[src/rtl/dct_feature_serializer_if.sv]
// Feature stream from the DCT serializer to the classifier front-end.
// master = serializer side, slave = consumer side.
interface dct_feature_serializer_if #(
    parameter int ACTIV_BITS = 8,
    parameter int NUM_FRAMES = 49
);
    localparam int FW = (NUM_FRAMES > 1) ? $clog2(NUM_FRAMES) : 1;

    logic [ACTIV_BITS-1:0] feat_data;
    logic                  feat_valid;
    logic                  feat_ready;
    logic                  feat_first;
    logic                  feat_last;
    logic                  win_last;
    logic [FW-1:0]         frame_idx;

    modport master (
        output feat_data, feat_valid, feat_first, feat_last, win_last, frame_idx,
        input  feat_ready
    );

    modport slave (
        input  feat_data, feat_valid, feat_first, feat_last, win_last, frame_idx,
        output feat_ready
    );
endinterface

[src/rtl/dct_feature_serializer.sv]
// Captures packed MFCC DCT vectors into a two-slot ping-pong buffer and
// streams them one coefficient per handshake, tagging frame/window edges.
// Vectors arriving while both slots are held are dropped and flagged.
module dct_feature_serializer #(
    parameter int MFCC_FEATURES = 40,
    parameter int ACTIV_BITS    = 8,
    parameter int NUM_FRAMES    = 49
) (
    input  logic                                clk,
    input  logic                                rst_n,
    input  logic [MFCC_FEATURES*ACTIV_BITS-1:0] dct_out,
    input  logic                                dct_valid,
    input  logic [4:0]                          num_mfcc_coeffs,
    input  logic                                ovf_clr,
    output logic                                overflow,
    dct_feature_serializer_if.master            feat
);
    localparam int VW = MFCC_FEATURES * ACTIV_BITS;
    localparam int NW = $clog2(MFCC_FEATURES + 1);
    localparam int FW = (NUM_FRAMES > 1) ? $clog2(NUM_FRAMES) : 1;

    logic [VW-1:0] slot_data [2];
    logic [NW-1:0] slot_n    [2];
    logic [1:0]    slot_full;
    logic          wr_ptr;
    logic          rd_ptr;
    logic [NW-1:0] idx;
    logic [FW-1:0] frame_idx_q;

    logic          rd_valid;
    logic [NW-1:0] cur_n;
    logic          at_last;
    logic          xfer;
    logic          frame_done;
    logic          accept;
    logic          drop;
    logic [NW-1:0] n_eff;
    logic [VW-1:0] rd_vec;

    // Handshake decode, capture decision and clamped coefficient count.
    // When both slots are full the write pointer equals the read pointer,
    // so a capture coinciding with frame completion lands in the slot being freed.
    always_comb begin
        rd_valid   = slot_full[rd_ptr];
        cur_n      = slot_n[rd_ptr];
        at_last    = (idx == cur_n - NW'(1));
        xfer       = rd_valid & feat.feat_ready;
        frame_done = xfer & at_last;
        accept     = dct_valid & (~slot_full[wr_ptr] | frame_done);
        drop       = dct_valid & ~accept;
        if (num_mfcc_coeffs == 5'd0 || 32'(num_mfcc_coeffs) > MFCC_FEATURES)
            n_eff = NW'(MFCC_FEATURES);
        else
            n_eff = NW'(num_mfcc_coeffs);
        rd_vec = slot_data[rd_ptr] >> (32'(idx) * ACTIV_BITS);
    end

    // Output stream: data is forced to zero whenever nothing is presented.
    always_comb begin
        feat.feat_valid = rd_valid;
        feat.feat_data  = rd_valid ? rd_vec[ACTIV_BITS-1:0] : '0;
        feat.feat_first = rd_valid & (idx == '0);
        feat.feat_last  = rd_valid & at_last;
        feat.win_last   = rd_valid & at_last & (frame_idx_q == FW'(NUM_FRAMES - 1));
        feat.frame_idx  = frame_idx_q;
    end

    // Buffer slots: capture on accept, release on frame completion.
    always_ff @(posedge clk or negedge rst_n) begin
        if (!rst_n) begin
            for (int i = 0; i < 2; i++) begin
                slot_data[i] <= '0;
                slot_n[i]    <= '0;
            end
            slot_full <= '0;
            wr_ptr    <= 1'b0;
        end else begin
            if (frame_done)
                slot_full[rd_ptr] <= 1'b0;
            if (accept) begin
                slot_data[wr_ptr] <= dct_out;
                slot_n[wr_ptr]    <= n_eff;
                slot_full[wr_ptr] <= 1'b1;
                wr_ptr            <= ~wr_ptr;
            end
        end
    end

    // Read side: coefficient index, read pointer and frame position in window.
    always_ff @(posedge clk or negedge rst_n) begin
        if (!rst_n) begin
            idx         <= '0;
            rd_ptr      <= 1'b0;
            frame_idx_q <= '0;
        end else if (xfer) begin
            if (at_last) begin
                idx    <= '0;
                rd_ptr <= ~rd_ptr;
                if (frame_idx_q == FW'(NUM_FRAMES - 1))
                    frame_idx_q <= '0;
                else
                    frame_idx_q <= frame_idx_q + FW'(1);
            end else begin
                idx <= idx + NW'(1);
            end
        end
    end

    // Sticky drop flag; a new drop wins over a simultaneous clear.
    always_ff @(posedge clk or negedge rst_n) begin
        if (!rst_n)
            overflow <= 1'b0;
        else if (drop)
            overflow <= 1'b1;
        else if (ovf_clr)
            overflow <= 1'b0;
    end
endmodule

[src/flat_wrapper.sv]
// flat-port wrapper written by rule: the top's interface ports become plain ports
module dct_feature_serializer_flat 
#(
    parameter int MFCC_FEATURES = 40,
    parameter int ACTIV_BITS    = 8,
    parameter int NUM_FRAMES    = 49
)
  (clk, rst_n, dct_out, dct_valid, num_mfcc_coeffs, ovf_clr, overflow, feat_feat_data, feat_feat_valid, feat_feat_first, feat_feat_last, feat_win_last, feat_frame_idx, feat_feat_ready);
  dct_feature_serializer_if #(.ACTIV_BITS(ACTIV_BITS), .NUM_FRAMES(NUM_FRAMES)) feat_i ();
  input  logic clk;
  input  logic rst_n;
  input  logic [MFCC_FEATURES*ACTIV_BITS-1:0] dct_out;
  input  logic dct_valid;
  input  logic [4:0] num_mfcc_coeffs;
  input  logic ovf_clr;
  output logic overflow;
  output wire logic [$bits(feat_i.feat_data)-1:0] feat_feat_data;
  output wire logic [$bits(feat_i.feat_valid)-1:0] feat_feat_valid;
  output wire logic [$bits(feat_i.feat_first)-1:0] feat_feat_first;
  output wire logic [$bits(feat_i.feat_last)-1:0] feat_feat_last;
  output wire logic [$bits(feat_i.win_last)-1:0] feat_win_last;
  output wire logic [$bits(feat_i.frame_idx)-1:0] feat_frame_idx;
  input wire logic [$bits(feat_i.feat_ready)-1:0] feat_feat_ready;
  assign feat_feat_data = feat_i.feat_data;
  assign feat_feat_valid = feat_i.feat_valid;
  assign feat_feat_first = feat_i.feat_first;
  assign feat_feat_last = feat_i.feat_last;
  assign feat_win_last = feat_i.win_last;
  assign feat_frame_idx = feat_i.frame_idx;
  assign feat_i.feat_ready = feat_feat_ready;
  dct_feature_serializer #(.MFCC_FEATURES(MFCC_FEATURES), .ACTIV_BITS(ACTIV_BITS), .NUM_FRAMES(NUM_FRAMES)) u_core (.clk(clk), .rst_n(rst_n), .dct_out(dct_out), .dct_valid(dct_valid), .num_mfcc_coeffs(num_mfcc_coeffs), .ovf_clr(ovf_clr), .overflow(overflow), .feat(feat_i));
endmodule
[config.mk]
export PLATFORM = asap7
export DESIGN_NAME = dct_feature_serializer_flat
export DESIGN_NICKNAME = d
export VERILOG_FILES = /design/src/rtl/dct_feature_serializer_if.sv /design/src/rtl/dct_feature_serializer.sv /design/src/flat_wrapper.sv
export SDC_FILE = /design/constraint.sdc
export NUM_CORES = 1
export LEC_CHECK = 0
export ABC_AREA = 0
export BUFFER_PORTS_ARGS = -buffer_cell BUFx2_ASAP7_75t_R
export CAP_MARGIN = 20
export CELL_PAD_IN_SITES_DETAIL_PLACEMENT = 1
export CELL_PAD_IN_SITES_GLOBAL_PLACEMENT = 2
export CORE_ASPECT_RATIO = 0.8
export CORE_MARGIN = 1
export CORE_UTILIZATION = 28
export CORNER = BC
export CTS_CLUSTER_DIAMETER = 10
export DETAILED_ROUTE_END_ITERATION = 10
export GPL_TIMING_DRIVEN = 0
export HOLD_SLACK_MARGIN = 12.0
export PLACE_DENSITY_LB_ADDON = 0.1
export SLEW_MARGIN = 20
export SYNTH_ARGS = -nofsm -noshare
export SYNTH_HDL_FRONTEND = slang
export SYNTH_SLANG_ARGS = --single-unit
[constraint.sdc]
# times in ps, capacitances in fF
create_clock -name clk -period 370 [get_ports clk]
set_input_delay 18.5 -clock clk [delete_from_list [all_inputs] [get_ports clk]]
set_output_delay 18.5 -clock clk [all_outputs]
set_load 5 [all_outputs]
Yosys cells after proc, flatten, opt, wreduce, memory -nomap -nowiden
Cells that the tools add are included.
Widths: inputs -> output; s select.
{"block": "op_classes", "addsub": 3, "n_lt_le_gt_ge": 7, "eq_ne": 2, "shifts": 1, "mux": 28, "n_bitwise": 17, "reduce_logical": 7}
{"operator": "$mux 320", "count": 4}
{"operator": "$bwmux 640", "count": 1}
{"operator": "$demux 320 s1", "count": 1}
{"operator": "$shr 320x9->8", "count": 1}
{"operator": "$mux 6", "count": 7}
{"operator": "$add 6x1->6 const B", "count": 2}
{"operator": "$bwmux 12", "count": 1}
{"operator": "$mux 1", "count": 8}
{"operator": "$mux 8", "count": 1}
{"operator": "$and 1x1->1", "count": 7}
{"operator": "$demux 6 s1", "count": 1}
{"operator": "$eq 6x6->1", "count": 1}
{"operator": "$eq 6x6->1 const B", "count": 1}
{"operator": "$logic_not 6->1", "count": 1}
{"operator": "$sub 6x1->6 const B", "count": 1}
{"operator": "$logic_not 5->1", "count": 1}
{"operator": "$ge 2x2->1 const B", "count": 2}
{"operator": "$lt 1x2->1 const B", "count": 2}
{"operator": "$mux 2", "count": 2}
{"operator": "$not 1->1", "count": 4}
{"operator": "$not 1->2", "count": 2}
{"operator": "$logic_and 1x1->1", "count": 3}
{"operator": "$and 2x2->2", "count": 1}
{"operator": "$demux 1 s1", "count": 2}
{"operator": "other kinds (7)", "count": 8}
{"block": "totals", "reg_bits": 669, "input_bits": 330}

Depth between registers and ports, before layout
Gate-level depths: netlist of the first run.
{"block": "logic_depth", "word_depth": 12, "depth_mapped": 12}

Least setup slack after synthesis of the first run
Ideal clock, no wire load.
{"block": "synth_timing", "path_type": "reg2reg", "start": "register u_core.rd_ptr", "end": "register u_core.slot_data[227] in the netlist's numbering", "setup_ps": 14.8, "arrival_ps": 283.2, "t_required_ps": 355.2, "path_slack_ps": 72.0, "stages_incl_launch_ff": 13, "n_path_buf": 4, "period_less_slack_ps": 298.0, "cell_sequence": "DFFASRHQNx1 -> BUFx3 -> NAND2x1 -> OA21x2 -> AND5x1 -> AOI21x1 -> OAI22x1 -> AND5x2 -> BUFx6f -> BUFx3 -> BUFx2 -> OA211x2 -> AO21x1"}
{"block": "synth_between", "elab_chain_cells": 9}
{"element": "start: declaration", "line": "dct_feature_serializer.sv:26", "source": "logic rd_ptr;"}
{"element": "start signal: assignment", "line": "dct_feature_serializer.sv:98", "source": "rd_ptr <= ~rd_ptr;"}
{"element": "$not 1->2 (implied by the code)", "line": "dct_feature_serializer.sv:45", "source": "cur_n = slot_n[rd_ptr];"}
{"element": "$mux 6 (implied by the code) (3 in a row)", "line": "dct_feature_serializer.sv:45"}
{"element": "$sub 6x1->6", "line": "dct_feature_serializer.sv:46", "source": "at_last = (idx == cur_n - NW'(1));"}
{"element": "$eq 6x6->1", "line": "dct_feature_serializer.sv:46"}
{"element": "$and 1x1->1 *", "line": "dct_feature_serializer.sv:48", "source": "frame_done = xfer & at_last;"}
{"element": "$or 1x1->1 *", "line": "dct_feature_serializer.sv:49", "source": "accept = dct_valid & (~slot_full[wr_ptr] | frame_done);"}
{"element": "$and 1x1->1 *", "line": "dct_feature_serializer.sv:49"}
{"element": "end signal: indexed assignment", "line": "dct_feature_serializer.sv:81", "source": "slot_data[wr_ptr] <= dct_out;"}
{"element": "end: declaration", "line": "dct_feature_serializer.sv:22", "source": "logic [VW-1:0] slot_data [2];"}
Mark *: on every way between the ends. The rest lies on a longest branch, timed or not. The select of a mux whose other input is x is not followed.
A chain may end at the register's enable or synchronous reset.

Worst setup path after layout of the first run
{"block": "layout_timing", "start": "register u_core.rd_ptr", "end": "register u_core.slot_data[219] in the netlist's numbering"}
The elaborated chain is that of the path after synthesis.

==> impl_metrics.csv, run 1 <==
group,metric,value,unit
outcome,status,"finished, violations left",
outcome,violations,"negative setup slack",
clock_tree,h-tree-depth,2,
logic_synthesis,synth_area_leader_cell,"DFFASRHQNx1",
route,wl_per_cell,3.23,um
finish,final_nets,7261,
clock_tree,clk_pin_slew,20,ps
sta,maxSlewViolCount,0,
clock_tree,ctsLongestPathBuffers,3,
grt,gr-usage-all-layers,0.124,
sta,fin_skew,12.5,ps
worst_setup_path,worstPathMaxFanout,8,
die,core,0.00192,sq mm
die,num_io_pins,349,
logic_synthesis,synth_ff_type,"DFFASRHQNx1",
finish,drive_gt1_frac,0.484,
sta,setup-violations-final,518,
die,die_h,41.3,um
worst_setup_path,critical_path_class,"flip-flop to flip-flop",
pwr,switchingPower,6800,uW
grt,grt-ovfl-total,0,
logic_synthesis,async_flop_share,1.00,
worst_hold_path,min_path_type,"primary input to flip-flop",
clock_tree,cts_buffers,47,
worst_setup_path,cp.arrival,468,ps
sta,max_freq,2.51,GHz
route,wl_m3,10700,um
sta,timing.final.ws_setup,-28.9,ps
route,final_antenna_net_count,0,
die,die_w,51.1,um
pwr,p_comb_frac,0.550,
logic_synthesis,ys_seq_area_frac,0.469,
logic_synthesis,ys_top_cells_by_area,"DFFASRHQNx1 47%, OA211x2 14%, AO21x1 11%",
logic_synthesis,synth_top_cells_by_count,"682 x AO21x1, 669 x DFFASRHQNx1, 666 x INVx1, 638 x OA211x2, 396 x AND3x1",
pwr,power_density,21900,mW/mm^2
die,start_util,0.281,
grt,grt_pass1_vias,44900,
sta,max_slew_margin,0.327,
route,wirelength_m2,10200,um
die,rows,145,
route,firstDrtPassIters,6,
route,remaining_drc_errors,0,
finish,final_util,0.410,
sta,tightest_slew,215,ps
grt,grt_max_degree,95,
route,drt_iter0_markers,1306,
logic_synthesis,yosysMostFrequentCell,"AO21x1",
pwr,seqPwrFrac,0.271,
logic_synthesis,ys_seq_elements,669,
worst_setup_path,start_kind,"flip-flop",
worst_setup_path,worstPathRequired,439,ps
sta,period_share,1.08,
die,die-area,0.00211,sq mm
worst_setup_path,worst_setup_path_end_kind,"flip-flop",
pwr,power,17300,uW
pwr,leakagePower,0.457,uW
route,avgViaCountPerCell,7.33,
logic_synthesis,ys_types,32,
pwr,p_int,10400,uW
pwr,p_clk_frac,0.179,
logic_synthesis,netlist_area,540,sq um
logic_synthesis,synth_top_cell_area_share,0.469,
clock_tree,cts_sinks,669,
clock_tree,root_buffer,"BUFx16f",
sta,rsz0062_at_grt,"yes",
placement,dp_hpwl,16200,um
worst_setup_path,ff2ff_path_depth,19,
clock_tree,cts_tree,"done",
finish,area_growth,45.8,%
route,dr_wl_m4,2270,um
pwr,p_sw_frac,0.394,
route,vias,53700,
placement,port-buffer-count,348,
logic_synthesis,synth_warnings,1,
placement,place.gp.congestion,0.590,
logic_synthesis,synthCells,4067,
sta,fin_crit,399,ps
sta,hold_viol,0,
route,wl,23700,um
pwr,peakVddDrop,12600,uV
worst_hold_path,worstHoldPathCells,7,
clock_tree,clk_latency,78,ps
run,cap_viol_max_count,0,
grt,grt_pass1_wl,30800,um
finish,n_antenna_cell,0,
logic_synthesis,avgSynthCellArea,0.133,sq um
==> power groups by stage <==
stage | combinational [uW] | clock [uW] | sequential [uW]
after floorplan | 6130 | 0 | 4630
after global placement | 7890 | 0 | 4830
after detailed placement | 7930 | 0 | 4720
after CTS | 8700 | 3110 | 4670
after global routing | 9820 | 3200 | 4730
final | 9500 | 3080 | 4670
==> cell type report <==
type,count,area [sq um]
plain buffers,383,42.1
well taps,363,10.6
tie cells,669,29.3
repair buffers,2155,168
inverters,667,29.2
fillers,12700,1130
flip-flops and latches,669,254
multi-input cells,2339,228
clock buffers,56,21.4
clock inverters,32,5.76
==> per-layer routing <==
| metal | global-route usage | part of all wire | vias up |
|---|---|---|---|
| M1 | - | - | 18900 |
| M3 | 0.229 | 0.45 | 3096 |
| M6 | 0 | 0.000084 | 0 |
| M4 | 0.0364 | 0.096 | 374 |
| M7 | 0 | 0 | - |
| M5 | 0.0219 | 0.022 | 6 |
| M2 | 0.324 | 0.43 | 31400 |
==> worst max-delay path, cell delays in order (launching register included) <==
cell and delay, ps:
DFFASRHQNx1 48, BUFx3 19, BUFx3 14, BUFx3 12
AND2x2 15, AO32x1 18, BUFx3 17, XNOR2x2 28
NOR2x1 9, AO211x2 21, AND5x2 31, BUFx6f 16
BUFx6f 14, BUFx6f 12, OAI21x1 8, BUFx6f 23
BUFx12f 18, BUFx6f 19, BUFx12f 13, AO21x1 15
==> timing repair <==
item | in CTS | in global routing
gates cloned | 8 | 30
hold buffers | 1115 | 573
hold endpoints to repair | 863 | 497
setup buffers | 13 | 61
endpoints found under the setup margin | 57 | 594
pin swaps | 33 | 38
==> layout by cell type, fill, tap and decap left out, types with 8 or more instances in the layout <==
| master | netlist | layout |
|---|---|---|
| OA21x2 | 55 | 55 |
| BUFx4f | 12 | 38 |
| INVx1 | 666 | 664 |
| BUFx2 | 306 | 2229 |
| OAI21x1 | 14 | 14 |
| BUFx6f | 4 | 87 |
| NAND2x1 | 320 | 319 |
| AND3x1 | 396 | 388 |
| BUFx16f | 0 | 14 |
| BUFx8 | 0 | 8 |
| XNOR2x2 | 9 | 9 |
| BUFx24 | 0 | 42 |
| NOR2x1 | 20 | 20 |
| BUFx3 | 69 | 99 |
| DFFASRHQNx1 | 669 | 669 |
| AND2x2 | 18 | 15 |
| BUFx12f | 0 | 67 |
| NAND3x1 | 8 | 8 |
| AO21x1 | 682 | 681 |
| TIEHIx1 | 1 | 669 |
| OR4x1 | 10 | 10 |
| BUFx4 | 0 | 8 |
| AND4x1 | 11 | 11 |
| OA211x2 | 638 | 638 |
| INVx5 | 0 | 13 |
| OR3x1 | 135 | 129 |
==> stage by stage <==
stage | TNS, ps | area, sq um | std cells | setup slack (ps) | hold slack [ps]
after floorplan | 0 | 569 | 4735 | 72.0 | 1.60
after global placement | -393928 | 605 | 5446 | -687 | 35.9
after detailed placement | -66.4 | 608 | 5455 | -15.9 | 36.1
after CTS | -709 | 726 | 6679 | -31.5 | -30.4
after global routing | -10339 | 788 | 7333 | -35.8 | 11.9
final | -6702 | 788 | 7333 | -28.9 | 13.8
==> sequential cells by signal, summed over array words and instances (netlist names) <==
register and flops:
u_core.rd_ptr 1, u_core.slot_n 12, u_core.feat.frame_idx 6, u_core.slot_full 2, u_core.overflow 1, u_core.slot_data 640
u_core.wr_ptr 1, u_core.idx 6
==> final timing paths <==
kind                       slack [ps]               endpoint        startpoint
min in group asynchronous          35  u_core.slot_data[619]             rst_n
max reg2reg                       -29  u_core.slot_data[219]     u_core.rd_ptr
min                                14  u_core.slot_data[341]       dct_out[21]
min reg2reg                        39       u_core.slot_n[3]  u_core.slot_n[3]
max                               -29  u_core.slot_data[219]     u_core.rd_ptr
max in group asynchronous          97  u_core.slot_data[180]             rst_n
==> cells by family after synthesis <==
logic type / after synthesis / synth area share
buffers and inverters: 1058 / 0.110
other: 1 / 0.0000810
and+or+nand+nor: 927 / 0.152
AOI/OAI and AO/OA: 1403 / 0.265
DFF: 669 / 0.469
xor gates and xnor gates: 9 / 0.00267
Power figures use the tool's default switching activity.
==> run 2: changes to the inputs <==
--- a/config.mk
+++ b/config.mk
@@ -18,7 +18,7 @@
 export DETAILED_ROUTE_END_ITERATION = 10
 export GPL_TIMING_DRIVEN = 0
 export HOLD_SLACK_MARGIN = 12.0
-export PLACE_DENSITY_LB_ADDON = 0.1
+export PLACE_DENSITY_LB_ADDON = 0.05
 export SLEW_MARGIN = 20
 export SYNTH_ARGS = -nofsm -noshare
 export SYNTH_HDL_FRONTEND = slang
==> constraint.sdc (replaced) <==
# times in ps, capacitances in fF
create_clock -name clk -period 380 [get_ports clk]
set_input_delay 19 -clock clk [delete_from_list [all_inputs] [get_ports clk]]
set_output_delay 19 -clock clk [all_outputs]
set_load 0.5 [all_outputs]
==> run 2 against run 1 <==
  * The flow still finishes with violations (negative setup slack)
  * Register-to-register slack better by 32 ps
  * Sequential share of layout area up 0.52 points
  * Wire length grew 0.11%
  * Die area stayed put
  * Critical path type is now flip-flop to primary output
==> impl_metrics.csv, run 2 (synthesis gave the netlist of run 1 again) <==
group,metric,value,unit
finish,final_common_cell,"BUFx2",
grt,grt_max_degree,87,
worst_setup_path,worstPathRequired,361,ps
clock_tree,root_buffer,"BUFx16f",
route,wl_per_cell,3.24,um
route,vias,54100,
clock_tree,cts_buffers,50,
sta,hold_ws,15.5,ps
clock_tree,clk_latency,76,ps
die,core,0.00192,sq mm
grt,grt_pass1_wl,31100,um
sta,maxSlewViolCount,0,
run,cap_viol_max_count,0,
worst_hold_path,min_path_type,"primary input to flip-flop",
finish,layout_common_cells,"2303 x BUFx2, 681 x AO21x1, 669 x DFFASRHQNx1, 669 x TIEHIx1, 666 x INVx1",
worst_setup_path,worst_setup_path_end_kind,"primary output",
placement,dpl_cell_area,608,sq um
sta,tns,-123,ps
worst_setup_path,ff2ff_path_depth,15,
die,die-area,0.00211,sq mm
pwr,peakVddDrop,8570,uV
route,firstDrtPassIters,4,
sta,period_share,1.05,
worst_hold_path,min_from,"dct_out[312]",
worst_hold_path,worstHoldPathCells,7,
outcome,status,"finished, violations left",
worst_setup_path,cpMostUsedCell,"BUFx12f",
sta,hold_viol,0,
grt,gr-usage-all-layers,0.125,
finish,n_antenna_cell,0,
worst_setup_path,worstPathMaxFanout,6,
finish,largest_reg_flops,640,
finish,multi_input_area,228,sq um
route,avgViaCountPerCell,7.39,
placement,pre_cts_ws,-0.258,ps
die,die_w,51.1,um
worst_setup_path,max_stage_delay,56,ps
finish,area_growth,43.5,%
die,rows,145,
worst_setup_path,r2r_start,"u_core.rd_ptr",
worst_setup_path,critPathSlowestCell,"DFFASRHQNx1",
worst_hold_path,whs_endpoint,"u_core.slot_data[632]",
clock_tree,cts_sinks,669,
finish,reg_top3,"u_core.slot_data (640), u_core.slot_n (12)",
worst_setup_path,start_kind,"flip-flop",
sta,fin_crit,399,ps
placement,place.gp.congestion,0.585,
finish,ff_latch_area,254,sq um
finish,fin_area,775,sq um
finish,nFillCells,12800,
sta,fin_skew,9.81,ps
worst_setup_path,r2r_end,"u_core.slot_n[8]",
route,remaining_drc_errors,0,
pwr,leakagePower,0.432,uW
clock_tree,ctsLongestPathBuffers,3,
pwr,power,16700,uW
route,wl,23700,um
worst_setup_path,critical_path_class,"flip-flop to primary output",
grt,grt-ovfl-total,0,
finish,drive_gt1_frac,0.482,
clock_tree,cts_tree,"done",
die,die_h,41.3,um
die,num_io_pins,349,
sta,max_freq,2.51,GHz
pwr,power_density,21500,mW/mm^2
outcome,violations,"negative setup slack",
clock_tree,clk_pin_slew,13,ps
route,final_antenna_net_count,0,
grt,grt_pass1_vias,45100,
placement,dp_hpwl,16300,um
finish,regMostFlops,"u_core.slot_data",
sta,tightest_slew,261,ps
clock_tree,h-tree-depth,2,
worst_setup_path,cp.arrival,380,ps
route,drt_iter0_markers,1203,
sta,rsz0062_at_grt,"yes",
placement,port-buffer-count,348,
worst_setup_path,rrSetupSlack,3,ps
finish,final_nets,7243,
sta,timing.final.ws_setup,-19.0,ps
worst_setup_path,crit_chain,"BUFx6f > BUFx12f > BUFx12f > OA211x2 > OR3x1 > NAND3x1 > AND4x1 > NOR2x1 > AND3x1 > OR3x2 > BUFx3",
die,start_util,0.281,
sta,max_slew_margin,0.185,
sta,setup-violations-final,8,
-- run 2: cell types whose count changed in the layout (fill, tap and decap cells not counted), moves of 4 or more --
| cell | delta |
|---|---|
| BUFx24 | +6 |
| BUFx3 | +13 |
| BUFx4 | -8 |
| CKINVDCx5p33 | +4 |
| BUFx12f | -53 |
| BUFx2 | +74 |
| BUFx6f | -51 |
| INVx5 | -7 |
-- run 2: layer usage --
metal	vias up	global-route usage	share of wire	wire length [um]
M6	0	0	0	0
M1	18900	-	-	-
M2	31900	0.330	0.44	10500
M4	346	0.0336	0.084	1980
M5	0	0.0190	0.020	465
M7	-	0	0	0
M3	2984	0.232	0.45	10700
-- run 2: critical path: cells and delay by family (launching register included) --
family / cells / cell delay (ps)
AND/OR/NAND/NOR: 6 / 130
buffers and inverters: 4 / 72
flip-flops: 1 / 56
AO/OA/AOI/OAI: 1 / 29
-- run 2: repair_timing --
item	in CTS	in global routing
cloned	0	8
hold buffers	1112	626
hold endpoints to repair	833	547
endpoints found under the setup margin	8	83
pin swaps	9	35
setup buffers	2	18
-- run 2: cell type report --
type,count,area share
plain buffers,391,0.0464
clock buffers,62,0.0309
clock inverters,31,0.00748
inverters,667,0.0377
multi-input cells,2339,0.294
flip-flops and latches,669,0.327
well taps,363,0.0137
tie cells,669,0.0377
repair buffers,2126,0.206
-- run 2: how the worst max path moves through the flow --
stage / from / endpoint / cells after the start
global route: u_core.rd_ptr / feat_feat_data[5] / 11
global placement: rst_n / u_core.slot_data[20] / 1
finish: u_core.rd_ptr / feat_feat_data[5] / 11
CTS: u_core.rd_ptr / feat_feat_data[3] / 10
floorplan: u_core.rd_ptr / u_core.slot_data[227] / 12
detailed placement: u_core.rd_ptr / feat_feat_data[2] / 12
-- run 2: power by group --
group	internal [uW]	switching (uW)	total, uW	leakage [uW]
Sequential	3920	634	4550	0.0734
Clock	1960	1230	3190	0.0273
Combinational	4310	4650	8970	0.331
Total	10200	6520	16700	0.432
-- run 2: stage by stage --
stage,instances,utilization
final,7317,0.404
after CTS,6662,0.376
after global placement,5446,0.315
after detailed placement,5455,0.317
after global routing,7317,0.404
after floorplan,4735,-
==> run 3: changes to the inputs <==
--- a/config.mk
+++ b/config.mk
@@ -8,10 +8,10 @@
 export ABC_AREA = 0
 export BUFFER_PORTS_ARGS = -buffer_cell BUFx2_ASAP7_75t_R
 export CAP_MARGIN = 20
-export CELL_PAD_IN_SITES_DETAIL_PLACEMENT = 1
-export CELL_PAD_IN_SITES_GLOBAL_PLACEMENT = 2
+export CELL_PAD_IN_SITES_DETAIL_PLACEMENT = 0
+export CELL_PAD_IN_SITES_GLOBAL_PLACEMENT = 1
 export CORE_ASPECT_RATIO = 0.8
-export CORE_MARGIN = 1
+export CORE_MARGIN = 2.5
 export CORE_UTILIZATION = 28
 export CORNER = BC
 export CTS_CLUSTER_DIAMETER = 10
==> run 3 against run 2 <==
  * The flow still finishes with violations (negative setup slack)
  * Sequential power hardly changed
  * Global-route usage is 1.6 points lower
  * Combinational power is 0.7% lower
  * Wire length is 2.0% lower
  * Sequential cell count stayed put
  * Register-to-register slack worse by 4 ps
  * Sequential share of layout area is 0.063 points higher
  * First-iteration DRC count is 14% higher
  * Largest cell class unchanged
==> impl_metrics.csv, run 3 (synthesis gave the netlist of run 1 again) <==
group,metric,value,unit
clock_tree,cts_sinks,669,
outcome,violations,"negative setup slack",
die,num_io_pins,349,
worst_setup_path,worst_setup_path_end_kind,"primary output",
grt,grt_max_degree,87,
worst_setup_path,worstPathMaxFanout,10,
sta,setup-violations-final,7,
grt,gr-usage-all-layers,0.109,
finish,drive_gt1_frac,0.480,
clock_tree,clk_pin_slew,18,ps
sta,max_slew_margin,0.118,
finish,nFillCells,10400,
route,avgViaCountPerCell,7.26,
sta,tightest_slew,282,ps
sta,rsz0062_at_grt,"yes",
clock_tree,ctsLongestPathBuffers,3,
finish,fin_area,774,sq um
worst_setup_path,worstPathRequired,361,ps
pwr,peakVddDrop,10600,uV
grt,grt_pass1_vias,42800,
die,core,0.00191,sq mm
outcome,status,"finished, violations left",
finish,area_growth,43.2,%
sta,fin_skew,10.7,ps
finish,largest_reg_flops,640,
pwr,p_int,10100,uW
run,cap_viol_max_count,0,
clock_tree,clk_latency,77,ps
worst_setup_path,start_kind,"flip-flop",
pwr,p_clk_frac,0.187,
pwr,leakagePower,0.428,uW
grt,grt-ovfl-total,0,
clock_tree,h-tree-depth,2,
sta,period_share,1.02,
pwr,p_comb_frac,0.538,
pwr,switchingPower,6450,uW
route,wl,23200,um
pwr,power_density,21400,mW/mm^2
finish,n_antenna_cell,0,
finish,regMostFlops,"u_core.slot_data",
finish,final_common_cell,"BUFx2",
placement,dp_hpwl,16700,um
pwr,seqPwrFrac,0.275,
worst_setup_path,cp.arrival,367,ps
finish,layout_common_cells,"2244 x BUFx2, 682 x AO21x1, 669 x DFFASRHQNx1, 669 x TIEHIx1, 665 x INVx1",
clock_tree,cts_tree,"done",
sta,max_freq,2.59,GHz
worst_hold_path,min_path_type,"primary input to flip-flop",
placement,place.gp.congestion,0.592,
sta,timing.final.ws_setup,-6.40,ps
route,firstDrtPassIters,5,
route,drt_iter0_markers,1371,
clock_tree,cts_buffers,48,
sta,fin_crit,386,ps
sta,maxSlewViolCount,0,
die,die_h,44.3,um
worst_setup_path,critical_path_class,"flip-flop to primary output",
route,final_antenna_net_count,0,
sta,hold_ws,12.4,ps
die,start_util,0.283,
route,vias,52800,
finish,final_nets,7209,
placement,port-buffer-count,348,
die,rows,144,
route,remaining_drc_errors,0,
grt,grt_pass1_wl,30700,um
clock_tree,root_buffer,"BUFx16f",
die,die-area,0.00240,sq mm
route,wl_per_cell,3.19,um
die,die_w,54.1,um
sta,hold_viol,0,
placement,dpl_cell_area,608,sq um
finish,reg_top3,"u_core.slot_data (640), u_core.slot_n (12)",
pwr,p_sw_frac,0.389,
==> run 3: stage by stage <==
stage               setup slack (ps)  cells  setup TNS, ps   util  total power [uW]
finish                         -6.40   7278          -14.4  0.406             16600
global route                   -16.3   7278           -190  0.406             17100
CTS                            -12.2   6671          -86.8  0.380             16100
global placement                -728   5444        -391576  0.318             12300
floorplan                       82.0   4735              0      -             10400
detailed placement              2.30   5453              0  0.319             12200
==> run 3: routing by layer <==
layer | up-vias | GRT usage | wire length, um
M5 | 6 | 0.0223 | 726
M1 | 18800 | - | -
M2 | 30800 | 0.293 | 10500
M3 | 2856 | 0.194 | 9990
M6 | 0 | 0 | 7
M7 | - | 0 | 0
M4 | 358 | 0.0257 | 1950
==> run 3: repair_timing <==
action                     4_1_cts  5_1_grt
pin swaps                       10       25
setup endpoints to repair        8      127
setup buffers                   12       22
resized for setup              189      104
hold buffers                  1114      576
cloned                           4       10
hold endpoints to repair       867      501
==> run 3: final timing paths <==
path / start / to / slack [ps] / depth (start not counted)
worst min-delay path: dct_out[65] / u_core.slot_data[65] / 12 / 6
min in group asynchronous: rst_n / u_core.slot_data[626] / 34 / 8
max in group asynchronous: rst_n / u_core.slot_data[26] / 92 / 10
worst max register to register: u_core.rd_ptr / u_core.slot_data[303] / -0.2 / 15
worst max-delay path: u_core.rd_ptr / feat_feat_data[3] / -6 / 11
worst min register to register: u_core.slot_n[5] / u_core.slot_n[5] / 40 / 1
==> run 3: critical path: stages, from the launching register on <==
cell and delay [ps]:
DFFASRHQNx1 47, BUFx3 17, INVx2 8, BUFx6f 17, BUFx2 27, OA211x2 36
OR3x1 26, AND3x1 20, OA21x2 18, OA21x2 19, OR3x2 29, BUFx2 17
==> run 3: cell type report <==
type | instances | area [sq um] | share of cell area
flip-flops and latches | 669 | 254 | 0.328
multi-input cells | 2339 | 227 | 0.294
repair buffers | 2094 | 157 | 0.203
plain buffers | 391 | 37.4 | 0.0484
tie cells | 669 | 29.3 | 0.0378
inverters | 667 | 29.2 | 0.0378
clock buffers | 57 | 22.7 | 0.0293
well taps | 361 | 10.5 | 0.0136
clock inverters | 31 | 6.75 | 0.00872
==> run 3: power groups by stage <==
stage	Combinational [uW]	Sequential, uW	Clock [uW]
finish	8910	4550	3100
global route	9240	4600	3220
CTS	8440	4550	3140
detailed placement	7630	4590	0
global placement	7610	4710	0
floorplan	5870	4510	0
